## config.mk

```make
export PLATFORM = asap7
export DESIGN_NAME = tx_pipe_block_framer
export DESIGN_NICKNAME = d
export VERILOG_FILES = /design/src/rtl/tx_pipe_block_framer.sv
export SDC_FILE = /design/constraint.sdc
export NUM_CORES = 1
export LEC_CHECK = 0
export BUFFER_PORTS_ARGS = -buffer_cell BUFx4_ASAP7_75t_R
export CAP_MARGIN = 5
export CORE_MARGIN = 0.5
export CORE_UTILIZATION = 46
export CORNER = TC
export CTS_CLUSTER_SIZE = 20
export DETAILED_ROUTE_END_ITERATION = 8
export GPL_TIMING_DRIVEN = 1
export HOLD_SLACK_MARGIN = 3.0
export PLACE_DENSITY = 0.82
export SETUP_SLACK_MARGIN = 20.0
export SLEW_MARGIN = 20
export SYNTH_ARGS = -nofsm -noshare
export SYNTH_HDL_FRONTEND = slang
export SYNTH_SLANG_ARGS = --single-unit
```

## constraint.sdc

```tcl
# times in ps, capacitances in fF
create_clock -name pclk -period 670 [get_ports pclk]
set_input_delay 201 -clock pclk [delete_from_list [all_inputs] [get_ports pclk]]
set_output_delay 201 -clock pclk [all_outputs]
set_load 1 [all_outputs]
```

## src/rtl/tx_pipe_block_framer.sv

```systemverilog
// TX PIPE block framer: registers scrambler output onto the PIPE TX bus and frames 128b/130b blocks.
// Optional block counter output enabled by defining TX_FRAMER_BLOCK_STATS_EN.
module tx_pipe_block_framer #(
  parameter int SYMS_PER_BLOCK = 16,
  parameter int STAT_W         = 16
) (
  input  logic        pclk,
  input  logic        reset,
  input  logic [2:0]  GEN,
  input  logic [5:0]  PIPEWIDTH,
  input  logic [31:0] scramblerDataOut,
  input  logic [3:0]  scramblerDataK,
  input  logic        scramblerDataValid,
  input  logic [1:0]  scramblerSyncHeader,
  output logic [31:0] TxData,
  output logic [3:0]  TxDataK,
  output logic        TxDataValid,
  output logic        TxStartBlock,
  output logic [1:0]  TxSyncHeader,
  output logic        headerErr
`ifdef TX_FRAMER_BLOCK_STATS_EN
  ,
  output logic [STAT_W-1:0] blockCount
`endif
);

  localparam int CNT_W = $clog2(SYMS_PER_BLOCK + 1);

  localparam logic [1:0] LEGACY   = 2'd0;
  localparam logic [1:0] BLK_IDLE = 2'd1;
  localparam logic [1:0] BLK_BODY = 2'd2;

  logic [1:0]       state;
  logic [1:0]       state_eff;
  logic [CNT_W-1:0] count;
  logic [CNT_W-1:0] cnt_base;
  logic [CNT_W-1:0] cnt_sum;
  logic [CNT_W-1:0] bpb;
  logic [5:0]       width_q;
  logic [31:0]      width_mask;
  logic             gen3;
  logic             width_ok;
  logic             mode_chg;
  logic             blk_done;

  // NOTE: every signal gets a default at the top of always_comb so no path can infer a latch.
  always_comb begin
    gen3       = (GEN >= 3'd3);
    width_ok   = 1'b1;
    bpb        = '0;
    width_mask = '0;
    case (PIPEWIDTH)
      6'd8:  begin bpb = CNT_W'(1); width_mask = 32'h0000_00FF; end
      6'd16: begin bpb = CNT_W'(2); width_mask = 32'h0000_FFFF; end
      6'd32: begin bpb = CNT_W'(4); width_mask = 32'hFFFF_FFFF; end
      default: width_ok = 1'b0;
    endcase

    // A width change or a GEN crossing abandons any partial block and restarts framing from idle.
    mode_chg  = (PIPEWIDTH != width_q) || (gen3 == (state == LEGACY));
    state_eff = !gen3 ? LEGACY : (mode_chg ? BLK_IDLE : state);
    cnt_base  = mode_chg ? '0 : count;
    cnt_sum   = cnt_base + bpb;

    blk_done = 1'b0;
    if (gen3 && width_ok && scramblerDataValid) begin
      if (state_eff == BLK_IDLE) blk_done = (bpb == CNT_W'(SYMS_PER_BLOCK));
      else                       blk_done = (cnt_sum >= CNT_W'(SYMS_PER_BLOCK));
    end
  end

  // NOTE: sequential state uses non-blocking assignments only, so every register sees pre-edge values.
  always_ff @(posedge pclk) begin
    if (reset) begin
      TxData       <= '0;
      TxDataK      <= '0;
      TxDataValid  <= 1'b0;
      TxStartBlock <= 1'b0;
      TxSyncHeader <= 2'b00;
      headerErr    <= 1'b0;
      count        <= '0;
      width_q      <= PIPEWIDTH;
      state        <= (GEN >= 3'd3) ? BLK_IDLE : LEGACY;
    end else begin
      width_q      <= PIPEWIDTH;
      TxData       <= '0;
      TxDataK      <= '0;
      TxDataValid  <= 1'b0;
      TxStartBlock <= 1'b0;
      headerErr    <= 1'b0;
      count        <= '0;
      state        <= gen3 ? BLK_IDLE : LEGACY;

      if (!width_ok) begin
        TxSyncHeader <= 2'b00;
      end else if (!gen3) begin
        TxSyncHeader <= 2'b00;
        if (scramblerDataValid) begin
          TxData      <= scramblerDataOut;
          TxDataK     <= scramblerDataK;
          TxDataValid <= 1'b1;
        end
      end else begin
        state <= state_eff;
        count <= cnt_base;
        if (scramblerDataValid) begin
          TxData      <= scramblerDataOut & width_mask;
          TxDataValid <= 1'b1;
          if (state_eff == BLK_IDLE) begin
            // Illegal headers still open the block; the violation is only flagged.
            TxStartBlock <= 1'b1;
            TxSyncHeader <= scramblerSyncHeader;
            headerErr    <= (scramblerSyncHeader[1] ~^ scramblerSyncHeader[0]);
            count        <= blk_done ? '0 : bpb;
            state        <= blk_done ? BLK_IDLE : BLK_BODY;
          end else begin
            headerErr <= (scramblerSyncHeader != TxSyncHeader);
            count     <= blk_done ? '0 : cnt_sum;
            state     <= blk_done ? BLK_IDLE : BLK_BODY;
          end
        end
      end
    end
  end

`ifdef TX_FRAMER_BLOCK_STATS_EN
  always_ff @(posedge pclk) begin
    if (reset || !gen3) begin
      blockCount <= '0;
    end else if (blk_done && (blockCount != {STAT_W{1'b1}})) begin
      blockCount <= blockCount + 1'b1;
    end
  end
`endif

endmodule

```

==> impl_metrics.tcl, run 1 <==
set metrics [dict create \
    n_antenna_cell 0 \
    rows 30 \
    irDropWorstVdd_mv 1.18 \
    grt_remaining_overflow 0 \
    cts_buffer_depth 2 \
    fin_skew_ps 6.23 \
    cp-start-kind "input port" \
    routabilityCongestion 0.501 \
    synthCells 242 \
    hold_class "reg2reg" \
    synth.area.top_cells "DFFHQNx1, AND3x1, INVx1" \
    multi_input_comb_area_sq_um 13.4 \
    postCtsSetupBuffers 0 \
    use_m2_pct 17.8 \
    die-width_um 9.38 \
    arrival_ps 600 \
    drtPass1Iterations 2 \
    clkTransAtPathRegs_ps 47 \
    path_class "in2reg" \
    synth_top_cell_by_area "DFFHQNx1" \
    cp.required_ps 717 \
    setup_violations 0 \
    fmax_mhz 1810 \
    fillers 346 \
    areaGrowthSynthToFinish_pct 34.8 \
    coreArea_sq_um 67.4 \
    cts_hold_buf 0 \
    drive_gt1_share_pct 45.6 \
    status "completed" \
    hpwl_um 458 \
    grtUsagem4_pct 2.63 \
    cellLeakagePower_uw 0.0441 \
    rsz0062_at_grt "no" \
    utilization_pct 64.6 \
    finalCriticalPeriod_ps 554 \
    cts_tree "built" \
    initial_utilization_pct 47.9 \
    tightest_slew_ps 119 \
    grt_pass1_wl_um 918 \
    cts_sinks 54 \
    cts_max_level 2 \
    syn_nets 294 \
    vias 2250 \
    die_h_um 9.38 \
    fin_crit_sh_pct 82.6 \
    grt_pass1_vias 2147 \
    ios 91 \
    ys_seq_area_share_pct 48.8 \
    powerDensity_mw_per_mm2 3900 \
    slowest_delay_ps 55 \
    drtIter0Drc 13 \
    cts_resized 0 \
    ys_ff_latch 54 \
    numCtsBuffers 5 \
    hold_viol_final 0 \
    root_buffer "BUFx2" \
    wl_per_cell_um 1.44 \
    drc 0 \
    top_usage_layer "M2" \
    portBuffers 90 \
    relSlewSlack_pct 62.8 \
    detail_route.vias_per_cell 5.73 \
    syn-cell-area_sq_um 32.3 \
    synthArstFlopShare_pct 0 \
    finalSetupTns_ps 0 \
    p_total_uw 170 \
    wl_um 564 \
    dieArea_sq_um 87.9 \
    cp-end-kind "register" \
    yosysTopAreaCellShare_pct 48.8 \
    crit_slowest_cell "OR3x1" \
    grt_max_degree 32 \
    ant_nets 0 \
    grt_util_m3_pct 16.2 \
    critPathTopFamily "simple AND/OR/NAND/NOR gates" \
    insertion_delay_ps 58 \
    avgSynthCellArea_sq_um 0.133 \
    cp_max_fo 8 \
    final_nets 384 \
    cp_num_buf_inv 3 \
    cap_violations 0 \
    path_cells "BUFx4, XNOR2x2, OR4x1, OR3x1, OR3x1, INVx1, FAx1, INVx1, MAJx2, AND4x1, OR5x1, AND3x1, OA21x2" \
    synth-main-ff-cell "DFFHQNx1" \
    synth.distinct_cells 30 \
    grt.total_usage_pct 8.23 \
    regArea_sq_um 15.7 \
    drv_slew 0 \
    yosysWarningCount 1 \
]
Yosys cell counts, types with 2 or more instances:
master    count
NOR2x1        4
AND4x1        2
NOR3x1        3
DFFHQNx1     54
OA211x2       3
INVx1        53
MAJx2         2
XNOR2x2       3
AO32x1        3
AND2x2       24
BUFx2         6
AOI21x1       2
NAND2x1       5
OR3x1         7
BUFx6f        2
XOR2x2        8
OR2x2         3
XNOR2x1       4
OA21x2        6
FAx1          2
AND3x1       28
AO21x1       10
cells in the final DEF (no fill, tap or decap), drive strengths merged:
cell / instances
BUF: 98
INV: 55
DFFHQN: 54
AND3: 28
AND2: 24
AO21: 10
XOR2: 8
OR3: 7
XNOR2: 7
OA21: 6
NAND2: 5
NOR2: 4
NOR3: 3
OR2: 3
OA211: 3
AO32: 3
AND4: 3
AOI21: 2
MAJ: 2
FA: 2
OR4: 2
NAND3: 1
OR5: 1
OA221: 1
OAI22: 1
registers in the layout (all words and copies together), names as in the netlist:
signal	cells
count	5
width_q	6
TxData	32
TxStartBlock	1
TxDataValid	1
TxDataK	4
state	2
TxSyncHeader	2
headerErr	1
worst reg2reg max path: stages (launching register included):
cell and delay (ps):
DFFHQNx1 69, XNOR2x2 40, OR4x1 43, OR3x1 55, OR3x1 37, INVx1 13
FAx1 34, INVx1 22, MAJx2 29, AND4x1 29, OR5x1 28, AND3x1 27
OA21x2 21
power breakdown:
part	total, uW	switching, uW	internal, uW
logic	19.8	7.72	12.0
clock network	54.5	30.0	24.5
registers	95.7	0.651	95.0
total	170	38.3	132
cell families after synthesis:
family,Yosys count,synth area share [%]
and+or+nand+nor,81,23.3
buffers and inverters,62,9.62
DFF,54,48.8
AOI/OAI and AO/OA,26,8.67
xor gates and xnor gates,15,7.63
adders and majority gates,4,2.08
stage by stage:
step           hold slack [ps]  area [sq um]  cells  setup slack, ps
2_1_floorplan             80.1          32.3    242             89.8
3_3_place_gp              84.2          42.6    385             55.5
3_5_place_dp              83.3          42.6    385             51.7
4_1_cts                   82.9          43.5    393              119
5_1_grt                   86.6          43.5    393              109
6_report                  84.4          43.5    393              116
routing by layer:
layer | vias to the layer above | wire (um) | share of wire, %
M1 | 924 | - | -
M2 | 1108 | 201 | 36
M3 | 167 | 259 | 46
M4 | 51 | 68 | 12
M5 | 0 | 35 | 6.2
M6 | 0 | 0 | 0
M7 | - | 0 | 0
final cells by class:
class	instances	area share, %
clock buffers	7	2.01
clock inverters	1	0.167
inverters	54	5.46
multi-input cells	126	30.9
flip-flops and latches	54	36.2
well taps	60	4.02
repair buffers	91	21.3
path summary, 6_finish.rpt:
| kind | from | endpoint | slack (ps) | cells after the start |
|---|---|---|---|---|
| min | state[0]$_DFF_P_ | state[0]$_DFF_P_ | 84 | 3 |
| max reg2reg | width_q[4]$_DFF_P_ | count[0]$_SDFF_PP0_ | 213 | 12 |
| min reg2reg | state[0]$_DFF_P_ | state[0]$_DFF_P_ | 84 | 3 |
| max | PIPEWIDTH[4] | count[0]$_SDFF_PP0_ | 116 | 13 |
(Power assumes the default switching activity.)
==> run 2: changes to the inputs <==
--- a/config.mk
+++ b/config.mk
@@ -14,7 +14,7 @@
 export DETAILED_ROUTE_END_ITERATION = 8
 export GPL_TIMING_DRIVEN = 1
 export HOLD_SLACK_MARGIN = 3.0
-export PLACE_DENSITY = 0.82
+export PLACE_DENSITY = 0.85
 export SETUP_SLACK_MARGIN = 20.0
 export SLEW_MARGIN = 20
 export SYNTH_ARGS = -nofsm -noshare
==> constraint.sdc (replaced) <==
# times in ps, capacitances in fF
create_clock -name pclk -period 500 [get_ports pclk]
set_input_delay 150 -clock pclk [delete_from_list [all_inputs] [get_ports pclk]]
set_output_delay 150 -clock pclk [all_outputs]
set_load 1 [all_outputs]
==> impl_metrics.tcl, run 2 (synthesis gave the netlist of run 1 again) <==
set metrics [dict create \
    ant_nets 0 \
    rows 30 \
    p_total_uw 231 \
    r2r_end "count[0]$_SDFF_PP0_" \
    areaGrowthSynthToFinish_pct 39.4 \
    grt_max_degree 26 \
    crit_slowest_cell "OR5x1" \
    tightest_slew_ps 64.0 \
    drive_gt1_share_pct 48.3 \
    final_area_sq_um 45.0 \
    finalCriticalPeriod_ps 458 \
    utilization_pct 66.8 \
    hold_class "reg2reg" \
    grt_pass1_vias 2297 \
    cts_buffer_depth 2 \
    powerDensity_mw_per_mm2 5130 \
    grt_pass1_wl_um 949 \
    dp.cells 402 \
    fin_skew_ps 6.12 \
    setup_violations 0 \
    relSlewSlack_pct 80.0 \
    cp_num_buf_inv 2 \
    insertion_delay_ps 59 \
    portBuffers 90 \
    fin_cells 410 \
    cp_max_fo 3 \
    cap_violations 0 \
    min_to "state[0]$_DFF_P_" \
    slowest_delay_ps 56 \
    drc 0 \
    cts_sinks 54 \
    drv_slew 0 \
    coreArea_sq_um 67.4 \
    fin_hold_ws_ps 82.7 \
    cp-start-kind "input port" \
    grt.total_usage_pct 8.42 \
    critPathTopFamily "simple AND/OR/NAND/NOR gates" \
    r2r-start "width_q[4]$_DFF_P_" \
    postCtsSetupBuffers 0 \
    arrival_ps 518 \
    clkTransAtPathRegs_ps 49 \
    routabilityCongestion 0.493 \
    fmax_mhz 2180 \
    final_nets 401 \
    path_class "in2reg" \
    cts_tree "built" \
    fin_crit_sh_pct 91.6 \
    largest-register "TxData" \
    die_h_um 9.38 \
    detail_route.vias_per_cell 5.63 \
    rr_worst_depth 11 \
    dieArea_sq_um 87.9 \
    die-width_um 9.38 \
    grt_remaining_overflow 0 \
    layout_common_cells "BUFx4, DFFHQNx1, INVx1" \
    cp.required_ps 560 \
    reg_top3 "TxData x32, width_q x6, count x5" \
    cp-end-kind "register" \
    irDropWorstVdd_mv 1.78 \
    place_area_sq_um 44.1 \
    hold_start "state[0]$_DFF_P_" \
    hold_viol_final 0 \
    drtPass1Iterations 2 \
    status "completed" \
    wl_per_cell_um 1.40 \
    largest_register_ffs 32 \
    cts_max_level 2 \
    path_cells "BUFx4, XNOR2x2, OR4x1, OR3x1, OR3x1, INVx1, FAx1, MAJx2, OA21x2, OR5x1, AND3x1, OA21x2" \
    min_delay_path_depth 3 \
    cts_resized 0 \
    initial_utilization_pct 47.9 \
    numCtsBuffers 5 \
    reg2reg_slack_ps 83 \
    root_buffer "BUFx2" \
    final_common_cell "BUFx4" \
    wl_um 576 \
    drtIter0Drc 28 \
    cts_hold_buf 0 \
    ios 91 \
    n_antenna_cell 0 \
    crit_cells 12 \
    cellLeakagePower_uw 0.0465 \
    vias 2308 \
    hpwl_um 471 \
    rsz0062_at_grt "no" \
]
-- run 2: cell type report --
cell class	count	area, sq um
Tap cell	60	1.75
Timing Repair Buffer	108	10.8
Inverter	54	2.38
Clock buffer	7	0.875
Sequential cell	54	15.7
Clock inverter	1	0.0729
Fill cell	331	22.3
Multi-Input combinational cell	126	13.4
-- run 2: worst register-to-register path, stage delays in order, from the launching register on --
cell	delay, ps
DFFHQNx1	68
XNOR2x2	39
OR4x1	39
OR3x1	35
OR3x1	31
INVx1	15
FAx1	30
MAJx2	38
OA21x2	24
OR5x1	56
AND3x1	23
OA21x2	23
-- run 2: worst max-delay path by stage --
stage	startpoint	end	slack (ps)
after floorplan	PIPEWIDTH[5]	count[0]$_SDFF_PP0_	-20
after global placement	PIPEWIDTH[4]	count[0]$_SDFF_PP0_	-16
after detailed placement	PIPEWIDTH[4]	count[0]$_SDFF_PP0_	-21
after CTS	PIPEWIDTH[4]	count[0]$_SDFF_PP0_	46
after global routing	PIPEWIDTH[4]	count[0]$_SDFF_PP0_	39
final	PIPEWIDTH[4]	count[0]$_SDFF_PP0_	42
-- run 2: where the power goes --
group / switching [uW] / internal (uW) / leakage [uW]
combinational: 10.9 / 18.2 / 0.0334
clock: 40.6 / 32.9 / 0.00120
sequential: 0.870 / 127 / 0.0119
total: 52.4 / 178 / 0.0465
-- run 2: through the flow --
stage                     setup TNS [ps]  worst slack, ps
after detailed placement           -95.8            -21.5
final                                  0             42.2
after global placement             -62.9            -15.6
after floorplan                    -83.5            -19.7
after global routing                   0             39.4
after CTS                              0             46.2
-- run 2: metal layers --
metal	GRT usage, %	routed length (um)
M7	0	0
M6	0	0
M5	3.03	27
M4	2.63	66
M3	17.5	277
M2	17.6	203
==> run 3: changes to the inputs <==
==> constraint.sdc (replaced) <==
# times in ps, capacitances in fF
create_clock -name pclk -period 500 [get_ports pclk]
set_input_delay 50 -clock pclk [delete_from_list [all_inputs] [get_ports pclk]]
set_output_delay 50 -clock pclk [all_outputs]
set_load 1 [all_outputs]
==> impl_metrics.tcl, run 3 (synthesis gave the netlist of run 1 again) <==
set metrics [dict create \
    status "completed" \
    fmax_mhz 2180 \
    powerDensity_mw_per_mm2 5470 \
    path_cells "XNOR2x2, OR4x1, OR3x1, OR3x1, INVx1, FAx1, INVx1, MAJx2, AND4x1, OR5x1, AND3x1, OA21x2" \
    drtPass1Iterations 3 \
    setup_violations 0 \
    grt.total_usage_pct 7.99 \
    hold_start "scramblerDataOut[22]" \
    reg_top3 "TxData x32, width_q x6, count x5" \
    top_usage_layer "M2" \
    routabilityCongestion 0.486 \
    cts_sinks 54 \
    die-width_um 9.38 \
    clkTransAtPathRegs_ps 48 \
    seqPwrFrac_pct 52.0 \
    cts_tree "built" \
    cp_max_fo 8 \
    fin_crit_sh_pct 91.8 \
    p_comb_share_pct 11.6 \
    reg2reg_slack_ps 41 \
    min_to "TxData[22]$_SDFF_PP0_" \
    rows 30 \
    final_nets 401 \
    drc 0 \
    wl_um 563 \
    intPower_uw 195 \
    grt_pass1_vias 2232 \
    cp_num_buf_inv 2 \
    final_common_cell "BUFx4" \
    grt_remaining_overflow 0 \
    finalCriticalPeriod_ps 459 \
    ios 91 \
    postCtsSetupBuffers 0 \
    layout_common_cells "BUFx4, DFFHQNx1, INVx1" \
    n_antenna_cell 0 \
    detail_route.vias_per_cell 5.58 \
    swShare_pct 21.0 \
    r2r-start "width_q[4]$_DFF_P_" \
    cp-start-kind "register" \
    insertion_delay_ps 59 \
    path_class "reg2reg" \
    vias 2284 \
    drtIter0Drc 23 \
    arrival_ps 506 \
    dieArea_sq_um 87.9 \
    dp_slack_ps 30.6 \
    fin_skew_ps 6.22 \
    grt_max_degree 26 \
    grtUsagem4_pct 2.49 \
    initial_utilization_pct 47.9 \
    timing.final.ws_setup_ps 41.1 \
    hold_class "in2reg" \
    cap_violations 0 \
    hold_viol_final 0 \
    clkPwrFrac_pct 36.4 \
    drv_slew 0 \
    areaGrowthSynthToFinish_pct 39.5 \
    use_m2_pct 17.2 \
    tightest_slew_ps 115 \
    wl_per_cell_um 1.38 \
    numCtsBuffers 5 \
    grt_util_m3_pct 16.4 \
    min_delay_path_depth 2 \
    irDropWorstVdd_mv 2.44 \
    critPathTopFamily "simple AND/OR/NAND/NOR gates" \
    cellLeakagePower_uw 0.0458 \
    drive_gt1_share_pct 48.1 \
    relSlewSlack_pct 64.0 \
    crit_slowest_cell "DFFHQNx1" \
    cts_max_level 2 \
    power.net_switching_uw 51.7 \
    cts_buffer_depth 2 \
    slowest_delay_ps 67 \
    largest-register "TxData" \
    portBuffers 90 \
    ant_nets 0 \
    rsz0062_at_grt "no" \
    cp.required_ps 547 \
    cp-end-kind "register" \
    root_buffer "BUFx2" \
    rr_worst_depth 12 \
    grt_pass1_wl_um 909 \
    r2r_end "count[0]$_SDFF_PP0_" \
    hpwl_um 442 \
    die_h_um 9.38 \
    largest_register_ffs 32 \
    coreArea_sq_um 67.4 \
    finalSetupTns_ps 0 \
]
## run 3: what timing repair did
action	4_1_cts	5_1_grt
endpoints found under the hold margin	6	11
endpoints found under the setup margin	0	0
hold buffers	6	11
resized for setup	0	0
## run 3: area by class of cell
| type | instances | area, sq um |
|---|---|---|
| well taps | 60 | 1.75 |
| repair buffers | 108 | 10.5 |
| fillers | 326 | 22.3 |
| multi-input cells | 126 | 13.4 |
| clock buffers | 7 | 1.24 |
| flip-flops and latches | 54 | 15.7 |
| inverters | 54 | 2.38 |
## run 3: power by group through the flow
| stage | Clock [uW] | Sequential (uW) | Combinational (uW) |
|---|---|---|---|
| 2_1_floorplan | 0 | 134 | 13.7 |
| 3_3_place_gp | 0 | 134 | 26.1 |
| 3_5_place_dp | 0 | 134 | 26.3 |
| 4_1_cts | 91.1 | 128 | 27.2 |
| 5_1_grt | 93.7 | 128 | 29.9 |
| 6_report | 89.9 | 128 | 28.7 |
## run 3: routing by layer
layer | wire (um) | up-vias
M5 | 29 | 0
M2 | 206 | 1143
M1 | - | 958
M4 | 58 | 46
M6 | 0 | 0
M7 | 0 | -
M3 | 268 | 137
## run 3: metrics by stage
stage / util (%) / instances / hold slack [ps] / cell area (sq um) / power, uW
after detailed placement: 63.2 / 385 / 67.2 / 42.6 / 160
after global placement: 63.2 / 385 / 67.1 / 42.6 / 160
after CTS: 65.7 / 398 / 3.90 / 44.3 / 247
after global routing: 66.9 / 409 / 3.43 / 45.1 / 252
after floorplan: - / 242 / 39.4 / 32.3 / 148
final: 66.9 / 409 / 5.25 / 45.1 / 247
## run 3: how the worst max path moves through the flow
stage	from	endpoint	slack, ps	cells past startpoint
after floorplan	width_q[4]$_DFF_P_	count[0]$_SDFF_PP0_	69	13
after global placement	PIPEWIDTH[4]	count[0]$_SDFF_PP0_	38	13
after detailed placement	PIPEWIDTH[4]	count[0]$_SDFF_PP0_	31	13
after CTS	width_q[4]$_DFF_P_	count[0]$_SDFF_PP0_	43	12
after global routing	width_q[4]$_DFF_P_	count[0]$_SDFF_PP0_	27	12
final	width_q[4]$_DFF_P_	count[0]$_SDFF_PP0_	41	12
## run 3: worst register-to-register path, stage delays in order (launching register included)
cell and delay [ps]:
DFFHQNx1 67, XNOR2x2 39, OR4x1 42, OR3x1 55, OR3x1 38, INVx1 13
FAx1 34, INVx1 24, MAJx2 29, AND4x1 29, OR5x1 29, AND3x1 27
OA21x2 21
